### config.mk
export PLATFORM = asap7
export DESIGN_NAME = mem_arbiter
export DESIGN_NICKNAME = d
export VERILOG_FILES = /design/src/rtl/mem_arb_pkg.sv /design/src/rtl/mem_arb_rd_tag.sv /design/src/rtl/mem_arbiter.sv
export SDC_FILE = /design/constraint.sdc
export NUM_CORES = 1
export LEC_CHECK = 0
export BUFFER_PORTS_ARGS = -buffer_cell BUFx3_ASAP7_75t_R
export CAP_MARGIN = 20
export CORE_MARGIN = 1
export CORE_UTILIZATION = 30
export CORNER = WC
export CTS_CLUSTER_DIAMETER = 15
export CTS_CLUSTER_SIZE = 25
export DETAILED_ROUTE_END_ITERATION = 16
export PLACE_DENSITY = 0.8
export SYNTH_ARGS = -nofsm -noshare
export SYNTH_HDL_FRONTEND = slang
export SYNTH_SLANG_ARGS = --single-unit
### constraint.sdc
# times in ps, capacitances in fF
create_clock -name clock -period 970 [get_ports clock]
set_input_delay 194 -clock clock [delete_from_list [all_inputs] [get_ports clock]]
set_output_delay 194 -clock clock [all_outputs]
set_load 0.5 [all_outputs]
### src/rtl/mem_arb_pkg.sv
// mem_arb_pkg: shared state encoding, port ids and width defaults
// for the two-port RAM arbiter.
package mem_arb_pkg;

  typedef enum logic {
    ST_NORMAL = 1'b0,
    ST_BOOST  = 1'b1
  } arb_state_t;

  localparam logic PORT_A = 1'b0;
  localparam logic PORT_B = 1'b1;

  localparam int ARB_DATA_WIDTH = 16;
  localparam int ARB_ADDR_WIDTH = 12;
  localparam int WAIT_WIDTH     = 4;

  function automatic logic [WAIT_WIDTH-1:0] sat_inc(
    input logic [WAIT_WIDTH-1:0] v,
    input logic [WAIT_WIDTH-1:0] lim
  );
    return (v >= lim) ? lim : v + 1'b1;
  endfunction

endpackage

### src/rtl/mem_arb_rd_tag.sv
// mem_arb_rd_tag: per-port read-valid flags, one cycle behind the
// grant, matching the RAM's registered read port.
module mem_arb_rd_tag
  import mem_arb_pkg::*;
#(
  parameter int PORTS = 2
) (
  input  logic             clock,
  input  logic             reset,
  input  logic [PORTS-1:0] gnt,
  input  logic [PORTS-1:0] write,
  output logic [PORTS-1:0] rd_valid
);

  always_ff @(posedge clock or posedge reset) begin
    if (reset) begin
      rd_valid <= '0;
    end else begin
      rd_valid <= gnt & ~write;
    end
  end

endmodule

### src/rtl/mem_arbiter.sv
// mem_arbiter: CPU (A) / sprite engine (B) share one RAM port.
// Build option MEM_ARB_ROUND_ROBIN_EN swaps priority+boost for round robin.
module mem_arbiter
  import mem_arb_pkg::*;
#(
  parameter int DATA_WIDTH = ARB_DATA_WIDTH,
  parameter int ADDR_WIDTH = ARB_ADDR_WIDTH,
  parameter int MAX_WAIT   = 4
) (
  input  logic                  clock,
  input  logic                  reset,
  input  logic                  a_req,
  input  logic [ADDR_WIDTH-1:0] a_addr,
  input  logic                  a_write,
  input  logic [DATA_WIDTH-1:0] a_wr_data,
  output logic                  a_gnt,
  output logic                  a_rd_valid,
  input  logic                  b_req,
  input  logic [ADDR_WIDTH-1:0] b_addr,
  input  logic                  b_write,
  input  logic [DATA_WIDTH-1:0] b_wr_data,
  output logic                  b_gnt,
  output logic                  b_rd_valid,
  output logic [DATA_WIDTH-1:0] rd_data,
  output logic [ADDR_WIDTH-1:0] mem_addr,
  output logic                  mem_write,
  output logic [DATA_WIDTH-1:0] mem_wr_data,
  input  logic [DATA_WIDTH-1:0] mem_rd_data
);

  logic       a_wins;
  logic [1:0] rd_valid;

`ifdef MEM_ARB_ROUND_ROBIN_EN
  logic last_grant;

  always_ff @(posedge clock or posedge reset) begin
    if (reset) begin
      last_grant <= PORT_B;
    end else if (a_gnt) begin
      last_grant <= PORT_A;
    end else if (b_gnt) begin
      last_grant <= PORT_B;
    end
  end

  always_comb a_wins = (last_grant == PORT_B);
`else
  localparam logic [WAIT_WIDTH-1:0] WAIT_LIM =
    WAIT_WIDTH'(MAX_WAIT);

  arb_state_t            state;
  arb_state_t            state_nxt;
  logic [WAIT_WIDTH-1:0] wait_b;
  logic [WAIT_WIDTH-1:0] wait_nxt;

  always_ff @(posedge clock or posedge reset) begin
    if (reset) begin
      state  <= ST_NORMAL;
      wait_b <= '0;
    end else begin
      state  <= state_nxt;
      wait_b <= wait_nxt;
    end
  end

  // boost is armed by the counter's next value, so B wins on cycle MAX_WAIT+1
  always_comb begin
    wait_nxt  = '0;
    state_nxt = state;
    if (b_req & ~b_gnt) begin
      wait_nxt = sat_inc(wait_b, WAIT_LIM);
    end
    unique case (state)
      ST_NORMAL: begin
        if (wait_nxt == WAIT_LIM) state_nxt = ST_BOOST;
      end
      ST_BOOST: begin
        if (b_gnt | ~b_req) state_nxt = ST_NORMAL;
      end
      default: state_nxt = ST_NORMAL;
    endcase
  end

  always_comb a_wins = (state == ST_NORMAL);
`endif

  always_comb begin
    a_gnt = 1'b0;
    b_gnt = 1'b0;
    if (!reset) begin
      a_gnt = a_req & (a_wins | ~b_req);
      b_gnt = b_req & ~(a_req & a_wins);
    end
  end

  always_comb begin
    mem_addr    = '0;
    mem_write   = 1'b0;
    mem_wr_data = '0;
    unique case (1'b1)
      a_gnt: begin
        mem_addr    = a_addr;
        mem_write   = a_write;
        mem_wr_data = a_wr_data;
      end
      b_gnt: begin
        mem_addr    = b_addr;
        mem_write   = b_write;
        mem_wr_data = b_wr_data;
      end
      default: ;
    endcase
  end

  mem_arb_rd_tag #(
    .PORTS(2)
  ) u_rd_tag (
    .clock    (clock),
    .reset    (reset),
    .gnt      ({b_gnt, a_gnt}),
    .write    ({b_write, a_write}),
    .rd_valid (rd_valid)
  );

  assign a_rd_valid = rd_valid[PORT_A];
  assign b_rd_valid = rd_valid[PORT_B];
  assign rd_data    = mem_rd_data;

endmodule

==> results, run 1 <==
- The required time of the worst setup path is 776 ps.
- The count of warnings emitted by yosys is 1.
- The post-synthesis area per instance is 0.133 um2.
- Of the synthesized area, sequential elements account for 0.223.
- The internal portion of the total power is 0.0153 mW.
- 0 antenna diodes ended up in the layout.
- The count of pins over their slew limit is 0.
- The clock latency of the later-clocked register in the worst-skew pair is 52 ps.
- The max-cap violation count is 0.
- IR analysis of the VDD net gives a maximum drop of 0.619 mV.
- The switching power as a share of total power is 0.273.
- The number of DRC markers after the initial detailed-route iteration is 20.
- The share of synthesized flip-flops with an asynchronous set or reset is 1.00.
- After detailed routing, the number of remaining DRC violations is 0.
- The type of destination of the critical path is an output port.
- In the final layout, the multi-input gates occupy 5.42 um2.
- For this run, the leading register cell type out of synthesis is DFFASRHQNx1_ASAP7_75t_R.
- The boundary pin count is 127.
- The global router's overall resource usage is 0.0739.
- The worst hold path begins at wait_b[2]$_DFF_PP0_.
- After detailed routing, the M3 layer carries 156 um of wire.
- The filler cells instantiated in the layout total 210.
- The total setup violations reported at the end of the flow is 0.
- After synthesis, the netlist uses 18 different library cells.
- The die is 7.84 um tall.
- The post-cts hold buffer count is 0.
- In the global route stage, M3 resource usage came out at 0.132.
- The M4 track utilization from global routing is 0.0458.
- The power share of the combinational group is 0.584.
- The final clock skew is 2.90 ps.
- The clock tree root buffer cell is BUFx2_ASAP7_75t_R.
- The class of the tightest hold or removal check is register to register.
- The leakage power total is 257 nW.
- The mean routed wirelength per cell is 1.96 um.
- The via count of the first global-routing pass is 1196.
- The worst setup path is of the input port to output port kind.
- For this configuration, the core starts out at a cell density of 0.312.
- The overall die width is 7.84 um.
- In the synthesized netlist, the number of instances is 77.
- The standard-cell row count is 21.
- The number of failing hold endpoints at the final stage came to 0.
- By area the synthesized netlist is led by AO22x2_ASAP7_75t_R (41%), DFFASRHQNx1_ASAP7_75t_R (22%), BUFx2_ASAP7_75t_R (13%).
- The maximum clock frequency is 1550 MHz.
- The worst register-to-register path begins at state$_DFF_PP0_.
- In this run, CTS created clock tree buffers numbering 3.
- The number of antenna-violating nets in the routed design is 0.
- Registers take 2.27 um2.
- The netlist area before placement is 10.2 um2.
- The final-layout worst hold slack is 113 ps.
- The total overflow reported by the global router is 0.
- The top-area cell type share of the netlist area is 0.414.
- The first-pass GRT wire length is 559 um.
- The most critical setup path has its startpoint at reset.
- The total number of vias is 1132.
- The power dissipated by switching net loads is 0.00584 mW.
- The arrival time of the worst setup path is 449 ps.
- Of all nets on the critical path, the largest fanout is 31.
- STA classifies the critical path startpoint as an input port.
- The number of buffers between clock root and the deepest sink is 2.
- The busiest layer in global routing is M3.
- The sum of internal, switching and leakage power is 0.0214 mW.
- The dominant cell type by area after synthesis is AO22x2_ASAP7_75t_R.
- Of the available clock period, the critical path in the final layout requires 0.663.
- Wire segments on M4 add up to 62 um in the final route.
- The headroom to the max-slew limit is 0.508.
- The half-perimeter wire length of the detailed placement result is 352 um.
- The first detailed-routing pass ran for 4 iterations.
- Setup repair after global routing left no endpoint under its margin.
- The worst path in the final design needs a cycle of 643 ps, including I/O delays and setup.
- After detailed routing, the number of vias per cell comes to 5.72.
- The count of buffers from port buffering is 94.
- Summed over all layers, the routed wires come to 389 um.
- TritonCTS built the clock tree.
- Of the total power, the clock network draws 0.201.
- In the global route stage, M2 resource usage came out at 0.123.
- Entering global routing, the biggest net connects 32 pins.
- The die covers 61.4 um2.
- The share of total power dissipated in sequential elements is 0.215.
- Once placement finished, the instance area stood at 17.8 um2.
- The final design area excluding fillers is 18.0 um2.
- The ratio of total power to cell area is 1190 nW/um2.
- The area growth from synthesis to layout is 76.2%.
- The final net count is 236.
- OpenSTA, run right after detailed placement, puts the worst setup slack at 331 ps.
- The ratio of cells with drive above 1 in the final layout is 0.872.
- The global placement routability congestion is 0.531.
- Clock-pin slew was measured on the worst setup and hold paths at 18 ps.
- For this design, the sink count on the clock tree is 6.
- Among all cell types in the netlist, the one instantiated most often is AO22x2_ASAP7_75t_R.
- The run finished with clean final reports.
- The flip-flop and latch count after synthesis is 6.
- The routed length on M2 is 106 um.
- The total setup buffers inserted after CTS is 0.
- After floorplanning, the core was sized to cover 32.8 um2.
- The worst setup margin is 327 ps.
- The number of gates resized after CTS is 0.
- The actual slew at the worst max-slew pin is 158 ps.
- After synthesis, the most frequently instantiated cells are AO22x2_ASAP7_75t_R (29), BUFx2_ASAP7_75t_R (18), DFFASRHQNx1_ASAP7_75t_R (6).
- The level count of the clock H-tree is 1.
- For the final routed database, the setup TNS stands at 0 ps.
[power by group through the flow]
stage,sequential [mW],combinational (mW),clock [mW]
after floorplan,0.00462,0.00611,0
after global placement,0.00464,0.0124,0
after detailed placement,0.00468,0.0126,0
after CTS,0.00462,0.0126,0.00436
after global routing,0.00463,0.0130,0.00468
final,0.00461,0.0125,0.00430
[area by class of cell]
type | count | area share
Timing Repair Buffer | 94 | 0.457
Multi-Input combinational cell | 40 | 0.301
Sequential cell | 6 | 0.126
Tap cell | 42 | 0.0680
Inverter | 7 | 0.0211
Tie cell | 6 | 0.0146
Clock buffer | 3 | 0.0121
[final timing paths]
kind	cells after the start	to	slack (ps)
max	5	mem_addr[0]	327
min	1	wait_b[1]$_DFF_PP0_	113
max reg2reg	2	u_rd_tag.rd_valid[0]$_DFF_PP0_	666
min reg2reg	1	wait_b[1]$_DFF_PP0_	113
max in group asynchronous	2	wait_b[0]$_DFF_PP0_	805
min in group asynchronous	2	state$_DFF_PP0_	149
[through the flow]
| step | instances | utilization |
|---|---|---|
| finish | 198 | 0.550 |
| detailed placement | 195 | 0.543 |
| floorplan | 82 | - |
| global route | 198 | 0.550 |
| CTS | 198 | 0.550 |
| global placement | 195 | 0.543 |
[flip-flops by register name, indices dropped and copies added, names as in the netlist]
name	flops
state	1
u_rd_tag.rd_valid	2
wait_b	3
[metal layers]
| metal | part of all wire | vias to the layer above |
|---|---|---|
| M1 | - | 421 |
| M2 | 0.27 | 511 |
| M3 | 0.40 | 109 |
| M4 | 0.16 | 85 |
| M5 | 0.16 | 6 |
| M6 | 0 | 0 |
| M7 | 0 | - |
[worst max-delay path, cell delays in order]
cell and delay [ps]:
BUFx3_ASAP7_75t_R 21, INVx2_ASAP7_75t_R 20, OA211x2_ASAP7_75t_R 110, AO22x2_ASAP7_75t_R 68, BUFx3_ASAP7_75t_R 28
[layout by cell type, fill, tap and decap left out]
cell and count:
INVx2_ASAP7_75t_R 1, OAI21x1_ASAP7_75t_R 1, INVx1_ASAP7_75t_R 5, OA211x2_ASAP7_75t_R 2, INVx5_ASAP7_75t_R 1, XOR2x2_ASAP7_75t_R 1, AND4x2_ASAP7_75t_R 2, AO22x2_ASAP7_75t_R 29
AND3x1_ASAP7_75t_R 1, BUFx3_ASAP7_75t_R 94, DFFASRHQNx1_ASAP7_75t_R 6, TIEHIx1_ASAP7_75t_R 6, BUFx2_ASAP7_75t_R 3, AND2x2_ASAP7_75t_R 2, NOR2x1_ASAP7_75t_R 1, OR3x2_ASAP7_75t_R 1
[cells by family (layout without fill, tap and decap cells)]
| group | after synthesis | in the layout | share of synthesized area |
|---|---|---|---|
| AOI/OAI and AO/OA | 32 | 32 | 0.448 |
| buffers and inverters | 30 | 104 | 0.243 |
| and+or+nand+nor | 7 | 7 | 0.0670 |
| DFF | 6 | 6 | 0.223 |
| other | 1 | 6 | 0.00428 |
| xor gates and xnor gates | 1 | 1 | 0.0157 |
Power figures use the tool's default switching activity.
==> run 2, diff against run 1 <==
--- a/config.mk
+++ b/config.mk
@@ -8,12 +8,12 @@
 export BUFFER_PORTS_ARGS = -buffer_cell BUFx3_ASAP7_75t_R
 export CAP_MARGIN = 20
 export CORE_MARGIN = 1
-export CORE_UTILIZATION = 30
+export CORE_UTILIZATION = 28
 export CORNER = WC
 export CTS_CLUSTER_DIAMETER = 15
 export CTS_CLUSTER_SIZE = 25
 export DETAILED_ROUTE_END_ITERATION = 16
-export PLACE_DENSITY = 0.8
+export PLACE_DENSITY = 0.78
 export SYNTH_ARGS = -nofsm -noshare
 export SYNTH_HDL_FRONTEND = slang
 export SYNTH_SLANG_ARGS = --single-unit
==> constraint.sdc (replaced) <==
# times in ps, capacitances in fF
create_clock -name clock -period 550 [get_ports clock]
set_input_delay 110 -clock clock [delete_from_list [all_inputs] [get_ports clock]]
set_output_delay 110 -clock clock [all_outputs]
set_load 0.5 [all_outputs]
==> results, run 2 (same netlist as run 1, synthesis figures left out) <==
- The finished cells cover 18.1 um2.
- Once the clock tree was built, the resizer swapped 0 gates to a different size.
- The number of antenna-violating nets in the routed design is 0.
- The floorplan step defined a core boundary enclosing 35.6 um2.
- The ratio of cells with drive above 1 in the final layout is 0.872.
- The number of buffers inserted during clock tree synthesis is 3.
- The wire length on M4 is 64 um.
- For this run, the top clock speed supported by timing is 1990 MHz.
- Detailed placement ended at an HPWL of 341 um.
- In the final timing run, aggregate negative setup slack is 0 ps.
- At the pin with the least slew margin, the transition time is 160 ps.
- The minimum period implied by the final worst setup slack is 503 ps.
- The number of buffers and inverters on the critical path is 2.
- The largest registers in the layout are wait_b (3), u_rd_tag.rd_valid (2), state (1).
- The cell sitting at the root of the clock tree is a BUFx2_ASAP7_75t_R.
- In this run the number of H-tree levels came out at 1.
- Headroom to the max-slew limit came out at 0.499.
- The clock reaches the later pin of the worst-skew pair after 51 ps.
- The total setup buffers inserted after CTS is 0.
- In the finished design, the share of the clock period the worst path needs comes to 0.915.
- The clock-pin slew reported for the worst setup and hold paths after clock tree synthesis is 18 ps.
- The detailed-routed wire length on M3 is 142 um.
- The detailed router placed 1141 vias in this run.
- The library cells used most frequently in the layout, excluding fill and tap cells, are BUFx3_ASAP7_75t_R (94), AO22x2_ASAP7_75t_R (29), DFFASRHQNx1_ASAP7_75t_R (6), TIEHIx1_ASAP7_75t_R (6), INVx1_ASAP7_75t_R (5).
- 127 I/O pins were placed.
- In this run the cell area measured after placement is 17.8 um2.
- Clock skew on the completed layout was measured at 2.39 ps.
- The flip-flop count of the largest register, all copies and words added is 3.
- In this run, the number of DRC markers left after iteration 0 of detailed routing was 7.
- The standard-cell row count is 22.
- Among all stages on the critical path, the largest delay is contributed by DFFASRHQNx1_ASAP7_75t_R.
- The initial utilization of the core area, before any placement, comes to 0.287.
- The full die area is 64.7 um2.
- After detailed routing, the number of vias per cell comes to 5.71.
- The critical path in this run is classified as register to output port.
- The via count of the first global-routing pass was 1190.
- The count of pins over their slew limit was 0.
- Setup repair after global routing left no endpoint under its margin.
- The routed length on M2 is 111 um.
- The repair_antennas step left the layout with diodes totalling 0.
- The final net count is 236.
- Entering global routing, the biggest net connects 32 pins.
- The clock sink count is 6.
- Setup violations remaining at the end of the flow were counted as 0.
- From bottom edge to top edge, the die measures 8.04 um.
- The flow ran to the end, and the final reports show no timing, DRC or antenna violations.
- The first TritonRoute pass finished after 2 iterations.
- The global router's overall resource usage is 0.0719.
- Data on the critical path arrives at its endpoint at 393 ps.
- In this run the static leakage power is 257 nW.
- The number of failing hold endpoints at the final stage was 0.
- At the end of routability-driven placement, the weighted congestion stood at 0.548.
- The critical path goes through AND2x2 -> OR3x2 -> INVx5 -> AO22x2 -> BUFx3.
- After detailed routing, the number of remaining DRC violations is 0.
- Relative to the synthesized area, the layout overhead comes to 76.7%.
- The register with the most flip-flops in the final layout is wait_b.
- On the worst path, the slowest cell contributes a delay of 99 ps.
- The tool flagged a number of max-cap violations equal to 0.
- Leaving out fill and tap cells, the most frequent cell in the layout is BUFx3_ASAP7_75t_R.
- The mean routed wirelength per cell is 1.91 um.
- The die is 8.04 um wide.
- The tightest min-delay check is of the input port to async pin type.
- Hold repair after CTS inserted 0 buffers.
- Of all nets on the critical path, the largest fanout is 30.
- The worst setup path is launched from a register.
- The total overflow reported by the global router is 0.
- The worst-case IR drop observed on VDD is 0.473 mV.
- No sink is reached through more buffers than the 2 on the longest clock path.
- The first-pass GRT wire length is 596 um.
- In this run the tool buffered the top-level ports with 94 buffer cells.
- The final layout contains routed wiring with a total length of 382 um.
- For this design the ratio of total power to cell area is 2070 nW/um2.
- Data on the critical path is required at its endpoint by 440 ps.
- The kind of cell adding the most delay to the critical path is simple AND/OR/NAND/NOR gates.
- STA classifies the critical path endpoint as an output port.
- TritonCTS built the clock tree.
run 2: cell counts in the layout (fill, tap and decap cells not counted):
No cell type changed its count.
run 2: worst paths after layout:
path                                             endpoint  cells after the start           startpoint  slack (ps)
max                                        mem_wr_data[6]                      5      state$_DFF_PP0_          47
min                                   wait_b[1]$_DFF_PP0_                      2                reset          67
max reg2reg                u_rd_tag.rd_valid[0]$_DFF_PP0_                      2      state$_DFF_PP0_         259
min reg2reg                           wait_b[1]$_DFF_PP0_                      1  wait_b[2]$_DFF_PP0_         113
max in group asynchronous  u_rd_tag.rd_valid[0]$_DFF_PP0_                      2                reset         467
min in group clock         u_rd_tag.rd_valid[1]$_DFF_PP0_                      2              b_write          72
run 2: cell type report:
cell class                 instances  area [um2]
clock buffer                       3       0.219
timing repair buffer              94        8.22
inverter                           7       0.379
multi-input combinational         40        5.42
fill                             208        17.5
tap                               44        1.28
sequential                         6        2.27
tie                                6       0.262
run 2: per-layer routing:
| metal | track usage | vias to the layer above | part of all wire |
|---|---|---|---|
| M1 | - | 421 | - |
| M2 | 0.126 | 519 | 0.29 |
| M3 | 0.120 | 111 | 0.37 |
| M4 | 0.0491 | 86 | 0.17 |
| M5 | 0.0668 | 4 | 0.16 |
| M6 | 0.000997 | 0 | 0 |
| M7 | 0 | - | 0 |
run 2: power by group:
part           internal [mW]  switching (mW)  total [mW]
sequential           0.00750        0.000600     0.00811
clock                0.00429         0.00320     0.00749
combinational         0.0152         0.00630      0.0218
total                 0.0270          0.0101      0.0374
run 2: through the flow:
step                utilization  hold slack [ps]  cells  setup WS (ps)  total power, mW
floorplan                     -             92.8     82            150           0.0188
global placement          0.501              108    197           80.3           0.0299
detailed placement        0.501              112    197           73.5           0.0302
CTS                       0.507             66.3    200           49.4           0.0377
global route              0.507             64.1    200           33.6           0.0392
finish                    0.507             66.7    200           46.6           0.0374
==> run 3, diff against run 2 <==
--- a/config.mk
+++ b/config.mk
@@ -14,6 +14,7 @@
 export CTS_CLUSTER_SIZE = 25
 export DETAILED_ROUTE_END_ITERATION = 16
 export PLACE_DENSITY = 0.78
+export REMOVE_ABC_BUFFERS = 1
 export SYNTH_ARGS = -nofsm -noshare
 export SYNTH_HDL_FRONTEND = slang
 export SYNTH_SLANG_ARGS = --single-unit
==> results, run 3 (same netlist as run 1, synthesis figures left out) <==
- The max-cap violation count is 0.
- The number of buffers between clock root and the deepest sink is 2.
- The final-layout worst hold slack is 66.3 ps.
- The startpoint-to-endpoint class of the critical path is register to output port.
- The library cell used most frequently in the layout, excluding fill and tap cells, is BUFx3_ASAP7_75t_R.
- In the final layout, flip-flops and latches occupy 2.27 um2.
- The largest registers in the layout are wait_b (3), u_rd_tag.rd_valid (2), state (1).
- Setup repair after global routing left no endpoint under its margin.
- The first global-routing pass estimated 587 um of wire.
- For this run, the post-layout net count is 236.
- The routed design could run at a clock period as short as 504 ps.
- During I/O placement, the number of pins put on the boundary was 127.
- After floorplanning, the core was divided into 22 placement rows.
- The slowest stage of the critical path belongs to the cell DFFASRHQNx1_ASAP7_75t_R.
- The count of pins over their slew limit came to 0.
- The residual DRC count is 0.
- For this configuration, the core starts out at a cell density of 0.287.
- The number of DRC markers after the initial detailed-route iteration is 12.
- The count of nets left with antenna violations once routing finished came out at 0.
- Data on the critical path is required at its endpoint by 440 ps.
- At the later pin of the worst-skew pair, clock insertion delay measures 52 ps.
- The level count of the clock H-tree is 1.
- For this block, wires on M2 add up to 91 um.
- The sum of internal, switching and leakage power is 0.0375 mW.
- Clock tree synthesis inserted a total of 3 buffers.
- The number of fill cells in the layout is 191.
- The count of buffers from port buffering is 94.
- The largest register by flop count is wait_b.
- Setup violations remaining at the end of the flow were counted as 0.
- Across every metal layer, demand over resource in global routing totals 0.0717.
- After detailed routing, the average wire length per cell comes to 1.91 um.
- The via count of the first global-routing pass is 1264.
- The number of gates resized after CTS is 0.
- In this run the worst hold path is classified as input port to async pin.
- The die is 8.04 um wide.
- The worst path meets setup with 46.4 ps of slack.
- The number of antenna repair diodes is 0.
- The number of hold buffers added after CTS was 0.
- At the pin with the least slew margin, the transition time is 159 ps.
- Clock-pin slew was measured on the worst setup and hold paths at 18 ps.
- The total negative slack for setup checks is 0 ps.
- The largest net degree at the start of global routing is 32.
- Before antenna repair, the detailed router went through 2 iterations.
- In the final layout, the multi-input gates occupy 5.42 um2.
- The headroom to the max-slew limit is 0.504.
- At the end of routability-driven placement, the weighted congestion stood at 0.520.
- The final clock skew is 2.53 ps.
- In the routed layout, each cell is associated on average with a via count of 5.88.
- Data arrives at the worst endpoint at 394 ps.
- In this run the power density over the cells is 2080 nW/um2.
- The library cells used most frequently in the layout, excluding fill and tap cells, are BUFx3_ASAP7_75t_R (94), AO22x2_ASAP7_75t_R (29), DFFASRHQNx1_ASAP7_75t_R (6), TIEHIx1_ASAP7_75t_R (6), INVx1_ASAP7_75t_R (5).
- The area of the core is 35.6 um2.
- After detailed routing, the total wire length is 382 um.
- The total number of vias is 1176.
- The half-perimeter wire length of the detailed placement result is 337 um.
- The maximum fanout along the worst path is 30.
- The peak supply drop is 0.614 mV.
- Summed over all nets, wire length on M3 after detailed routing comes to 147 um.
- At the placement stage, the worst setup path has a slack of 76.3 ps.
- In this run, placement finished with an instance count of 197.
- The critical path goes through AND2x2 -> OR3x2 -> INVx5 -> AO22x2 -> BUFx3.
- From synthesis to final layout, the design area changed by 76.7%.
- The critical path launch point type is a register.
- TritonCTS built the clock tree.
- In this run the static leakage power is 257 nW.
- The flip-flop count of the largest register, all copies and words added is 3.
- Excluding fillers, the count of instances in the completed layout stands at 200.
- Buffers added to address setup during post-CTS repair amount to 0.
- The final worst-path cycle share is 0.916.
- The clock tree root buffer cell is BUFx2_ASAP7_75t_R.
- The wire length on M4 is 67 um.
- The total overflow reported by the global router is 0.
- The largest single stage delay on the critical path is 98 ps.
- Based on the critical path, the design can be clocked at up to 1990 MHz.
- The clock drives 6 sinks.
- The floorplan step defined a die boundary enclosing 64.7 um2.
- In the final layout, the share of cells above drive strength 1 is 0.872.
- The flow ran to the end, and the final reports show no timing, DRC or antenna violations.
- The type of destination of the critical path is an output port.
- The vertical die dimension is 8.04 um.
- The number of failing hold endpoints at the final stage was 0.
[run 3: per-layer routing]
metal	track usage	vias to the layer above	part of all wire
M1	-	421	-
M2	0.0990	538	0.24
M3	0.121	113	0.38
M4	0.0673	74	0.18
M5	0.0476	26	0.14
M6	0.0449	4	0.055
M7	0	-	0
[run 3: metrics by stage]
stage	util	area, um2
after floorplan	-	8.34
after global placement	0.501	17.8
after detailed placement	0.501	17.8
after CTS	0.507	18.1
after global routing	0.507	18.1
final	0.507	18.1
[run 3: area by class of cell]
type | count | share of cell area
flip-flops and latches | 6 | 0.126
inverters | 7 | 0.0210
clock buffers | 3 | 0.0121
tie cells | 6 | 0.0145
repair buffers | 94 | 0.455
multi-input cells | 40 | 0.300
well taps | 44 | 0.0710
[run 3: worst max-delay path, delay by kind of cell (launching register included)]
family	cells	cell delay, ps
buffers and inverters	2	69
AND/OR/NAND/NOR	2	116
flip-flops	1	98
AO/OA/AOI/OAI	1	51
[run 3: where the power goes]
part / leakage [nW] / switching (mW) / internal, mW / total, mW
Combinational: 242 / 0.00635 / 0.0152 / 0.0218
Sequential: 11.8 / 0.000590 / 0.00749 / 0.00809
Clock: 2.83 / 0.00330 / 0.00429 / 0.00760
Total: 257 / 0.0102 / 0.0270 / 0.0375
[run 3: final timing paths]
| check | endpoint | cells after the start | start | slack [ps] |
|---|---|---|---|---|
| max | mem_wr_data[13] | 5 | state$_DFF_PP0_ | 46 |
| min in group clock | u_rd_tag.rd_valid[1]$_DFF_PP0_ | 2 | b_write | 71 |
| min reg2reg | wait_b[0]$_DFF_PP0_ | 1 | wait_b[2]$_DFF_PP0_ | 111 |
| max reg2reg | u_rd_tag.rd_valid[0]$_DFF_PP0_ | 2 | state$_DFF_PP0_ | 256 |
| max in group asynchronous | wait_b[2]$_DFF_PP0_ | 2 | reset | 468 |
| min | u_rd_tag.rd_valid[0]$_DFF_PP0_ | 2 | reset | 66 |
